--- config.mk ---
export PLATFORM = asap7
export DESIGN_NAME = seg_bcd_formatter
export DESIGN_NICKNAME = d
export VERILOG_FILES = /design/src/rtl/seg_bcd_formatter.sv
export SDC_FILE = /design/constraint.sdc
export NUM_CORES = 1
export LEC_CHECK = 0
export BUFFER_PORTS_ARGS = -buffer_cell BUFx4_ASAP7_75t_R
export CAP_MARGIN = 20
export CORE_ASPECT_RATIO = 1.25
export CORE_MARGIN = 1.2
export CORE_UTILIZATION = 60
export CORNER = WC
export CTS_BUF_LIST = BUFx2_ASAP7_75t_R BUFx4_ASAP7_75t_R BUFx8_ASAP7_75t_R
export DETAILED_ROUTE_END_ITERATION = 7
export HOLD_SLACK_MARGIN = 10.0
export PLACE_DENSITY = 0.79
export SETUP_SLACK_MARGIN = 10.0
export SYNTH_ARGS = -nofsm -noshare
export SYNTH_HDL_FRONTEND = slang
export SYNTH_SLANG_ARGS = --single-unit
--- constraint.sdc ---
# times in ps, capacitances in fF
create_clock -name scan_clk -period 400 [get_ports scan_clk]
set_clock_uncertainty 10 [all_clocks]
set_input_delay 0 -clock scan_clk [delete_from_list [all_inputs] [get_ports scan_clk]]
set_output_delay 0 -clock scan_clk [all_outputs]
set_load 1 [all_outputs]
--- src/rtl/seg_bcd_formatter.sv ---
// seg_bcd_formatter: serial double-dabble binary-to-BCD converter that drives
// an 8-digit seven-segment scanner. One conversion step is done per scan_clk
// cycle, so a 27-bit value takes 27 cycles. The digit registers are updated
// all at once when a conversion completes.
// Optional feature: define SEG_LEADING_ZERO_BLANK_EN to blank leading zero
// digits. The units digit is always shown. When the macro is undefined, every
// digit enable is tied high.
module seg_bcd_formatter (
  input  logic        scan_clk,
  input  logic        rst_n,
  input  logic        start,
  input  logic [26:0] value,
  output logic        busy,
  output logic        done,
  output logic        overflow,
  output logic [3:0]  digit_0,
  output logic [3:0]  digit_1,
  output logic [3:0]  digit_2,
  output logic [3:0]  digit_3,
  output logic [3:0]  digit_4,
  output logic [3:0]  digit_5,
  output logic [3:0]  digit_6,
  output logic [3:0]  digit_7,
  output logic        digit_en_0,
  output logic        digit_en_1,
  output logic        digit_en_2,
  output logic        digit_en_3,
  output logic        digit_en_4,
  output logic        digit_en_5,
  output logic        digit_en_6,
  output logic        digit_en_7
);

  typedef enum logic {IDLE, CONV} state_t;

  // Largest value that still fits in eight decimal digits.
  localparam logic [26:0] MAX_DISPLAY = 27'd99_999_999;

  state_t      state_reg;
  logic [26:0] shift_reg;
  logic [31:0] acc_reg;
  logic [4:0]  count_reg;
  logic        ovf_pend_reg;
  logic [31:0] digits_reg;
  logic        done_reg;
  logic        ovf_reg;

  logic [31:0] acc_adj;
  logic [58:0] step_word;
  logic [31:0] acc_next;
  logic [26:0] shift_next;
  logic [31:0] final_digits;

  // Add-3 correction on each BCD nibble before the shift.
  genvar gi;
  generate
    for (gi = 0; gi < 8; gi++) begin : g_adj
      assign acc_adj[gi*4 +: 4] = (acc_reg[gi*4 +: 4] >= 4'd5) ?
                                  acc_reg[gi*4 +: 4] + 4'd3 : acc_reg[gi*4 +: 4];
    end
  endgenerate

  assign step_word  = {acc_adj, shift_reg} << 1;
  assign acc_next   = step_word[58:27];
  assign shift_next = step_word[26:0];

  // Out-of-range values saturate to all nines. This is decided at capture time
  // because the accumulator cannot represent a ninth digit.
  assign final_digits = ovf_pend_reg ? 32'h9999_9999 : acc_next;

`ifdef SEG_LEADING_ZERO_BLANK_EN
  logic [7:0] en_reg;
  logic [7:0] en_next;

  // A digit is lit when it, or any more significant digit, is nonzero.
  assign en_next[7] = |final_digits[31:28];
  generate
    for (gi = 1; gi < 7; gi++) begin : g_blank
      assign en_next[gi] = en_next[gi+1] | (|final_digits[gi*4 +: 4]);
    end
  endgenerate
  assign en_next[0] = 1'b1;
`endif

  // Conversion control: capture on start, step once per cycle in CONV, and
  // publish the digits, enables and overflow together on the final step.
  always_ff @(posedge scan_clk or negedge rst_n) begin
    if (!rst_n) begin
      state_reg    <= IDLE;
      shift_reg    <= '0;
      acc_reg      <= '0;
      count_reg    <= '0;
      ovf_pend_reg <= 1'b0;
      digits_reg   <= '0;
      done_reg     <= 1'b0;
      ovf_reg      <= 1'b0;
`ifdef SEG_LEADING_ZERO_BLANK_EN
      en_reg       <= 8'b0000_0001;
`endif
    end else begin
      done_reg <= 1'b0;
      case (state_reg)
        IDLE: begin
          if (start) begin
            shift_reg    <= value;
            acc_reg      <= '0;
            count_reg    <= 5'd27;
            ovf_pend_reg <= (value > MAX_DISPLAY);
            state_reg    <= CONV;
          end
        end
        CONV: begin
          shift_reg <= shift_next;
          acc_reg   <= acc_next;
          count_reg <= count_reg - 5'd1;
          if (count_reg == 5'd1) begin
            state_reg  <= IDLE;
            digits_reg <= final_digits;
            ovf_reg    <= ovf_pend_reg;
            done_reg   <= 1'b1;
`ifdef SEG_LEADING_ZERO_BLANK_EN
            en_reg     <= en_next;
`endif
          end
        end
        default: state_reg <= IDLE;
      endcase
    end
  end

  assign busy     = (state_reg == CONV);
  assign done     = done_reg;
  assign overflow = ovf_reg;

  assign digit_0 = digits_reg[3:0];
  assign digit_1 = digits_reg[7:4];
  assign digit_2 = digits_reg[11:8];
  assign digit_3 = digits_reg[15:12];
  assign digit_4 = digits_reg[19:16];
  assign digit_5 = digits_reg[23:20];
  assign digit_6 = digits_reg[27:24];
  assign digit_7 = digits_reg[31:28];

`ifdef SEG_LEADING_ZERO_BLANK_EN
  assign digit_en_0 = en_reg[0];
  assign digit_en_1 = en_reg[1];
  assign digit_en_2 = en_reg[2];
  assign digit_en_3 = en_reg[3];
  assign digit_en_4 = en_reg[4];
  assign digit_en_5 = en_reg[5];
  assign digit_en_6 = en_reg[6];
  assign digit_en_7 = en_reg[7];
`else
  assign digit_en_0 = 1'b1;
  assign digit_en_1 = 1'b1;
  assign digit_en_2 = 1'b1;
  assign digit_en_3 = 1'b1;
  assign digit_en_4 = 1'b1;
  assign digit_en_5 = 1'b1;
  assign digit_en_6 = 1'b1;
  assign digit_en_7 = 1'b1;
`endif

endmodule

==> flow_metrics.py, run 1 <==
metrics = {
    "cells_and_area": {
        "ff_latch_area_um2": 37.91,
        "diodes": 0,
        "nNetsFinal": 776,
        "stdcell_area_um2": 97.42,
        "multi_input_area_um2": 32.51,
        "area_growth_pct": 28.28,
        "drive_gt1_share_pct": 34.93,
        "nFillCells": 608,
    },
    "clocking": {
        "cts_tree": "done",
        "clk_latency_ps": 98,
        "cts_made_buffers": 9,
        "cts.clk_slew.worst_paths_ps": 42,
        "cts.sinks": 100,
        "cts.htree.levels": 3,
        "ctsRootBufferMaster": "BUFx4",
        "clock_path_buffers": 2,
    },
    "worst_setup_path": {
        "path_max_fanout": 52,
        "path_class": "register to register",
        "crit_chain": "BUFx5 > OA211x2 > BUFx2 > AOI21x1",
        "end_kind": "register",
        "worstPathRequired_ps": 459,
        "reg2reg_depth": 4,
        "crit_arrival_ps": 445,
        "slowest_delay_ps": 111,
        "start_kind": "register",
        "slowest_stage": "DFFASRHQNx1",
    },
    "grt": {
        "first_global_vias": 5326,
        "track_usage_pct": 10.24,
        "grt_max_degree": 53,
        "overflow": 0,
        "grt_pass1_wl_mm": 2.506,
    },
    "routing": {
        "vias_per_cell": 6.678,
        "dr.first_iter.drc_count": 184,
        "vias": 5623,
        "drc": 0,
        "drt_wl_total_mm": 1.525,
        "ant_nets": 0,
        "wl_per_cell_um": 1.811,
        "first_pass_iters": 4,
    },
    "synthesis": {
        "synthArstFlopShare_pct": 100.0,
        "syn_inst": 493,
        "synth_compound_area_share_pct": 26.22,
        "syn_avg_cell_area_um2": 0.1541,
        "synthAdderAreaFrac_pct": 0,
        "yosysWarnings": 1,
        "synth_xor_area_share_pct": 2.112,
        "netlist.area_leader.share_pct": 49.91,
        "synth_area_leaders": "DFFASRHQNx1 (50%), NAND2x1 (5.4%), AOI21x1 (5.2%), OA211x2 (5.2%), OAI22x1 (3.8%)",
        "yosysSeqAreaShare_pct": 49.91,
        "synth_common_cells": "DFFASRHQNx1 (100), INVx1 (56), NAND2x1 (47)",
        "synth_comb_area_leader": "compound AO/OA/AOI/OAI gates",
        "synth-seq-cells": 100,
        "yosys.cell_types.count": 34,
        "yosysMostFrequentCell": "DFFASRHQNx1",
        "synth_ff_type": "DFFASRHQNx1",
        "netlist_area_um2": 75.95,
        "yosys.area.top_type": "DFFASRHQNx1",
        "synth-simple-area-share_pct": 14.46,
    },
    "power_and_ir_drop": {
        "p_leak_nw": 1019,
        "p_seq_share_pct": 43.6,
        "internal-power_uw": 682.8,
        "power.share.clock_pct": 10.9,
        "power_density_nw_per_um2": 11160,
        "vdd_drop_max_uv": 4521,
        "p_sw_uw": 403.6,
        "p_comb_share_pct": 45.5,
        "p_sw_share_pct": 37.11,
    },
    "timing": {
        "timing.fmax_mhz": 2591,
        "finalSetupViolCount": 0,
        "tightest_slew_ps": 138.4,
        "fin_crit_sh_pct": 96.50,
        "final_hold_viol_count": 0,
        "tns_ps": 0,
        "slew_viol_final": 0,
        "rsz0062_at_grt": "true",
        "min_period_ps": 386.0,
        "slew-limit-headroom_pct": 56.76,
    },
    "floorplanning": {
        "die_area_um2": 186.7,
        "start_util_pct": 61.21,
        "core_area_um2": 124.1,
        "pin_count": 73,
        "die_h_um": 14.98,
        "die_x_um": 12.46,
        "placementRows": 46,
    },
    "placed_design": {
        "dp_hpwl_mm": 1.017,
        "placed_area_um2": 88.76,
        "io_buffers": 64,
        "gp_congestion": 0.5492,
    },
    "hold_path": {
        "hold_class": "input port to register",
        "holdPathStages": 6,
    },
    "run_status": {
        "status": "finished clean",
    },
    "run": {
        "maxCapViolCount": 0,
    },
}
[metal layers]
metal,track usage [%],wire (um),vias up
M7,0,0,-
M6,0,0,0
M5,2.626,45,0
M4,2.953,158,53
M3,22.81,846,385
M2,21.23,473,3099
M1,-,-,2086
[power by group through the flow]
stage / Clock, mW / Combinational [mW] / Sequential, mW
floorplan: 0 / 0.365 / 0.467
global placement: 0 / 0.470 / 0.477
detailed placement: 0 / 0.478 / 0.480
CTS: 0.119 / 0.493 / 0.473
global route: 0.126 / 0.520 / 0.482
finish: 0.118 / 0.495 / 0.474
[worst max-delay path, delay by kind of cell (launching register included)]
kind / cells / cell delay, ps
buffers and inverters: 2 / 123
DFF: 1 / 111
AOI/OAI and AO/OA: 2 / 107
[layout make-up]
class,instances,area share (%)
clock buffer,11,1.197
clock inverter,4,0.3143
inverter,58,2.679
multi-input combinational,297,33.37
sequential,100,38.91
tap,92,2.754
tie,108,4.849
timing repair buffer,172,15.92
[stage by stage]
step           worst slack, ps  std cells  util [%]  total power [mW]  hold slack [ps]
6_report                 14.01        842     78.52             1.087            14.29
4_1_cts                0.08851        841     78.27             1.085            12.04
2_1_floorplan            14.79        600         -            0.8324           -38.25
5_1_grt                  1.496        842     78.52             1.128            10.03
3_5_place_dp             4.575        739     71.54            0.9575            35.79
3_3_place_gp             11.80        739     71.54            0.9464            35.38
[cell families (layout without fill, tap and decap cells)]
logic type / after synthesis / in the layout
AO/OA/AOI/OAI: 170 / 170
other: 1 / 108
AND/OR/NAND/NOR: 117 / 117
flip-flops: 100 / 100
buffers and inverters: 95 / 245
XOR/XNOR: 10 / 10
[path summary, 6_finish.rpt]
check	from	endpoint	slack, ps
worst max-delay path	busy	shift_reg[22]	14
worst min-delay path	value[7]	shift_reg[7]	14
worst max register to register	busy	shift_reg[22]	14
worst min register to register	shift_reg[16]	shift_reg[17]	64
max in group asynchronous	rst_n	acc_reg[2]	296
min in group asynchronous	rst_n	digits_reg[1]	20
[what timing repair did]
item	4_1_cts	5_1_grt
setup buffers	5	1
hold endpoints to repair	85	0
hold buffers	82	0
pin swaps	1	2
endpoints found under the setup margin	3	32
[cells in the final DEF (no fill, tap or decap), drive strengths merged, types with 16 or more instances in the layout]
master / Yosys / layout
OA21: 17 / 17
TIEHI: 1 / 108
AND3: 16 / 16
OR3: 26 / 26
NAND2: 48 / 48
OAI22: 20 / 20
INV: 58 / 62
AOI21: 34 / 34
AO21: 25 / 25
OA211: 34 / 34
DFFASRHQN: 100 / 100
OAI21: 25 / 25
BUF: 37 / 183
Note: power is estimated with default switching activity, not from simulation.
==> run 2, diff against run 1 <==
--- a/config.mk
+++ b/config.mk
@@ -5,6 +5,7 @@
 export SDC_FILE = /design/constraint.sdc
 export NUM_CORES = 1
 export LEC_CHECK = 0
+export ABC_CLOCK_PERIOD_IN_PS = 370
 export BUFFER_PORTS_ARGS = -buffer_cell BUFx4_ASAP7_75t_R
 export CAP_MARGIN = 20
 export CORE_ASPECT_RATIO = 1.25
@@ -16,6 +17,7 @@
 export HOLD_SLACK_MARGIN = 10.0
 export PLACE_DENSITY = 0.79
 export SETUP_SLACK_MARGIN = 10.0
+export SLEW_MARGIN = 20
 export SYNTH_ARGS = -nofsm -noshare
 export SYNTH_HDL_FRONTEND = slang
 export SYNTH_SLANG_ARGS = --single-unit
==> constraint.sdc (replaced) <==
# times in ps, capacitances in fF
create_clock -name scan_clk -period 370 [get_ports scan_clk]
set_clock_uncertainty 10 [all_clocks]
set_input_delay 0 -clock scan_clk [delete_from_list [all_inputs] [get_ports scan_clk]]
set_output_delay 0 -clock scan_clk [all_outputs]
set_load 1 [all_outputs]
==> run 2 against run 1 <==
Net effect: register-to-register slack got worse by 12 ps; critical path depth increased by 3; clock power increased by 9%; setup slack got worse by 12 ps; die area unchanged; core utilization increased by 0.059 points; count of clock-buffer cells in the layout increased by 1; critical endpoint is now digits_reg[9]; largest cell class unchanged.
==> flow_metrics.py, run 2 (synthesis results as in run 1) <==
metrics = {
    "clocking": {
        "ctsRootBufferMaster": "BUFx4",
        "cts.htree.levels": 3,
        "clock_path_buffers": 2,
        "clk_latency_ps": 97,
        "cts.sinks": 100,
        "cts.clk_slew.worst_paths_ps": 44,
        "cts_made_buffers": 9,
        "cts_tree": "done",
    },
    "worst_setup_path": {
        "start_kind": "register",
        "path_class": "register to register",
        "r2r_setup_slack_ps": 2,
        "crit_start": "busy",
        "crit_chain": "INVx3 > AND4x2 > NAND3x2 > INVx4 > NAND2x2 > BUFx6f > OAI22x1",
        "reg2reg_from": "busy",
        "end_kind": "register",
        "slowest_stage": "DFFASRHQNx1",
        "timing.rr.end": "digits_reg[9]",
        "endpoint": "digits_reg[9]",
        "crit_arrival_ps": 422,
        "reg2reg_depth": 7,
        "slowest_delay_ps": 112,
        "worstPathRequired_ps": 424,
        "path_max_fanout": 8,
    },
    "cells_and_area": {
        "drive_gt1_share_pct": 34.85,
        "layout_common_cells": "TIEHIx1 (108), DFFASRHQNx1 (100), BUFx2 (92)",
        "nNetsFinal": 774,
        "diodes": 0,
        "mostFrequentLayoutCell": "TIEHIx1",
        "area_growth_pct": 28.37,
        "stdcell_area_um2": 97.50,
    },
    "timing": {
        "final_hold_viol_count": 0,
        "finalSetupViolCount": 0,
        "timing.fmax_mhz": 2716,
        "rsz0062_at_grt": "true",
        "slew-limit-headroom_pct": 38.07,
        "tightest_slew_ps": 198.2,
        "tns_ps": 0,
        "min_period_ps": 368.1,
        "slew_viol_final": 0,
        "fin_crit_sh_pct": 99.50,
    },
    "run_status": {
        "status": "finished clean",
    },
    "routing": {
        "first_pass_iters": 4,
        "vias_per_cell": 6.734,
        "vias": 5663,
        "ant_nets": 0,
        "drc": 0,
        "drt_wl_total_mm": 1.560,
        "dr.first_iter.drc_count": 127,
        "wl_per_cell_um": 1.855,
    },
    "grt": {
        "first_global_vias": 5244,
        "grt_max_degree": 55,
        "grt_pass1_wl_mm": 2.543,
        "track_usage_pct": 10.42,
        "overflow": 0,
    },
    "floorplanning": {
        "placementRows": 46,
        "pin_count": 73,
        "core_area_um2": 124.1,
        "die_h_um": 14.98,
        "die_x_um": 12.46,
        "start_util_pct": 61.21,
        "die_area_um2": 186.7,
    },
    "run": {
        "maxCapViolCount": 0,
    },
    "placed_design": {
        "io_buffers": 64,
        "dp_hpwl_mm": 1.045,
        "placed_area_um2": 89.93,
        "gp_congestion": 0.5529,
    },
    "hold_path": {
        "hp-start": "value[21]",
        "hold_class": "input port to register",
    },
    "power_and_ir_drop": {
        "vdd_drop_max_uv": 5276,
        "p_leak_nw": 1026,
        "power_density_nw_per_um2": 12150,
    },
}
run 2: stage by stage:
stage               hold WS [ps]  worst slack [ps]  instances  power [mW]  utilization, %
floorplan                 -38.25            -15.21        600      0.8998               -
global route               10.03            -11.11        841       1.229           78.58
CTS                        10.52            -5.868        834       1.182           78.00
detailed placement         20.04            -1.034        750       1.045           72.48
global placement           19.53             1.636        750       1.033           72.48
finish                     14.80             1.868        841       1.185           78.58
run 2: repair_timing:
action,4_1_cts,5_1_grt
gates cloned,0,1
setup endpoints to repair,18,63
hold buffers,66,1
setup buffers,2,5
endpoints found under the hold margin,141,1
resized for setup,9,5
pin swaps,1,4
run 2: power breakdown:
group          leakage (nW)  internal [mW]  total [mW]  switching, mW
sequential              223          0.397       0.513          0.116
clock                  24.3         0.0489       0.129         0.0800
combinational           778          0.298       0.543          0.244
total                  1030          0.744        1.18          0.440
run 2: layout make-up:
| cell class | instances | area, um2 |
|---|---|---|
| Tie cell | 108 | 4.724 |
| Multi-Input combinational cell | 297 | 32.51 |
| Inverter | 58 | 2.610 |
| Timing Repair Buffer | 170 | 15.53 |
| Tap cell | 92 | 2.683 |
| Sequential cell | 100 | 37.91 |
| Clock buffer | 12 | 1.239 |
| Fill cell | 614 | 26.58 |
| Clock inverter | 4 | 0.2916 |
run 2: critical path, delay by kind of cell (launching register included):
family	cells	cell delay, ps
DFF	1	112
and+or+nand+nor	3	105
buffers and inverters	3	85
AOI/OAI and AO/OA	1	24
run 2: worst min-delay path by stage:
stage / endpoint / cells past startpoint
2_1_floorplan: acc_reg[0] / 0
3_3_place_gp: acc_reg[24] / 1
3_5_place_dp: acc_reg[24] / 1
4_1_cts: shift_reg[7] / 6
5_1_grt: shift_reg[3] / 6
6_report: shift_reg[21] / 6
run 2: routing by layer:
metal  up-vias  track usage, %  part of all wire [%]  wire, um
M1        2083               -                     -         -
M2        3132           23.47                    33       507
M3         393           21.77                    53       824
M4          55           2.540                    11       176
M5           0           3.121                   3.3        52
M6           0               0                     0         0
M7           -               0                     0         0
==> run 3, diff against run 2 <==
--- a/config.mk
+++ b/config.mk
@@ -8,9 +8,11 @@
 export ABC_CLOCK_PERIOD_IN_PS = 370
 export BUFFER_PORTS_ARGS = -buffer_cell BUFx4_ASAP7_75t_R
 export CAP_MARGIN = 20
+export CELL_PAD_IN_SITES_DETAIL_PLACEMENT = 0
+export CELL_PAD_IN_SITES_GLOBAL_PLACEMENT = 2
 export CORE_ASPECT_RATIO = 1.25
 export CORE_MARGIN = 1.2
-export CORE_UTILIZATION = 60
+export CORE_UTILIZATION = 41
 export CORNER = WC
 export CTS_BUF_LIST = BUFx2_ASAP7_75t_R BUFx4_ASAP7_75t_R BUFx8_ASAP7_75t_R
 export DETAILED_ROUTE_END_ITERATION = 7
==> run 3 against run 2 <==
Net effect: the flow now finishes with violations (setup timing); routed wire length up 2.9%; final area up 1.9%; non-clock buffer count up 15; via count down 0.72%; maximum frequency down 0.97%; cell count up 3.9%; highest routed layer unchanged.
==> flow_metrics.py, run 3 (synthesis results as in run 1) <==
metrics = {
    "run_status": {
        "status": "finished with violations",
        "violations": "setup timing",
    },
    "cells_and_area": {
        "nNetsFinal": 789,
        "fin_cells": 874,
        "ff_latch_area_um2": 37.91,
        "mostFrequentLayoutCell": "TIEHIx1",
        "drive_gt1_share_pct": 36.26,
        "area_growth_pct": 30.83,
        "diodes": 0,
        "fin_util_pct": 55.32,
        "layout_common_cells": "TIEHIx1 (108), BUFx2 (101), DFFASRHQNx1 (100)",
        "nFillCells": 961,
        "multi_input_area_um2": 32.53,
    },
    "floorplanning": {
        "pin_count": 73,
        "start_util_pct": 42.28,
        "die_x_um": 14.57,
        "placementRows": 55,
        "core_area_um2": 179.6,
        "die_h_um": 17.62,
        "die_area_um2": 256.7,
    },
    "routing": {
        "vias": 5622,
        "drc": 0,
        "ant_nets": 0,
        "wl_per_cell_um": 1.838,
        "drt_wl_total_mm": 1.606,
        "top_layer_used": "M5",
        "wl_m2_um": 589,
        "dr.first_iter.drc_count": 132,
        "dr_wl_m3_um": 876,
        "first_pass_iters": 3,
        "vias_per_cell": 6.432,
        "wl_m4_um": 97,
    },
    "worst_setup_path": {
        "worstPathRequired_ps": 426,
        "slowest_stage": "DFFASRHQNx1",
        "path_class": "register to register",
        "end_kind": "register",
        "cp_top_family": "flip-flops",
        "slowest_delay_ps": 113,
        "path_max_fanout": 5,
        "critPathBufInv": 3,
        "start_kind": "register",
        "crit_chain": "INVx3 > AND4x2 > NAND3x2 > INVx4 > NAND2x2 > BUFx6f > OAI22x1",
        "crit_arrival_ps": 428,
    },
    "timing": {
        "min_period_ps": 371.7,
        "finalSetupViolCount": 3,
        "fin_crit_sh_pct": 100.5,
        "timing.fmax_mhz": 2690,
        "fin_ws_ps": -1.743,
        "final_hold_viol_count": 0,
        "rsz0062_at_grt": "true",
        "slew-limit-headroom_pct": 51.05,
        "fin_hold_ws_ps": 15.78,
        "tightest_slew_ps": 156.6,
        "slew_viol_final": 0,
    },
    "placed_design": {
        "io_buffers": 64,
        "dp_hpwl_mm": 1.088,
        "dp_cells": 769,
        "dp_slack_ps": 1.108,
        "gp_congestion": 0.5596,
    },
    "power_and_ir_drop": {
        "vdd_drop_max_uv": 2623,
        "power_density_nw_per_um2": 11930,
        "p_leak_nw": 1045,
    },
    "grt": {
        "grt_max_degree": 53,
        "track_usage_pct": 7.910,
        "first_global_vias": 5256,
        "grt_pass1_wl_mm": 2.604,
        "overflow": 0,
    },
    "run": {
        "maxCapViolCount": 0,
    },
    "clocking": {
        "cts_made_buffers": 9,
        "clk_latency_ps": 97,
        "clock_path_buffers": 2,
        "cts.htree.levels": 3,
        "cts.clk_slew.worst_paths_ps": 46,
        "cts.sinks": 100,
        "cts_tree": "done",
        "ctsRootBufferMaster": "BUFx4",
    },
    "hold_path": {
        "hold_class": "input port to register",
    },
}
[run 3: cell count changes in the layout (fill, tap and decap cells not counted), sizes merged]
cell / change
BUF: +13
INV: +2
[run 3: layout make-up]
class / count / area share [%]
well taps: 110 / 3.228
flip-flops and latches: 100 / 38.15
tie cells: 108 / 4.754
inverters: 58 / 2.627
multi-input cells: 297 / 32.74
clock inverters: 6 / 0.4696
clock buffers: 10 / 1.101
repair buffers: 185 / 16.93
[run 3: worst min-delay path: stages]
cell	delay [ps]
BUFx2	23
BUFx4	38
BUFx2	29
NAND2x1	16
OA211x2	35
AOI21x1	12
[run 3: per-layer routing]
metal / up-vias / track usage [%]
M1: 2113 / -
M2: 3231 / 16.89
M3: 233 / 17.45
M4: 45 / 1.729
M5: 0 / 2.335
M6: 0 / 0
M7: - / 0
[run 3: timing repair]
action	CTS	global route
endpoints found under the setup margin	22	59
pin swaps	4	1
setup buffers	1	0
gates cloned	2	0
hold buffers	82	4
hold endpoints to repair	95	4
[run 3: where the power goes]
group          total [mW]  internal [mW]  switching [mW]
registers           0.512          0.396           0.115
logic               0.542          0.299           0.241
clock network       0.132         0.0474          0.0847
total                1.19          0.743           0.442
[run 3: through the flow]
step / instance area, um2 / setup TNS [ps] / total power [mW]
after detailed placement: 90.57 / 0 / 1.045
after global placement: 90.57 / 0 / 1.037
after floorplan: 80.63 / -152.1 / 0.8998
after CTS: 99.00 / -25.76 / 1.192
final: 99.36 / -1.950 / 1.186
after global routing: 99.36 / -193.2 / 1.238
[run 3: worst paths after layout]
path,from,to,slack (ps),cells after the start
min in group asynchronous,rst_n,acc_reg[15],25,6
max,busy,digits_reg[9],-2,7
max reg2reg,busy,digits_reg[9],-2,7
max in group asynchronous,rst_n,shift_reg[4],251,6
min,value[20],shift_reg[20],16,6
min reg2reg,shift_reg[11],shift_reg[12],66,1
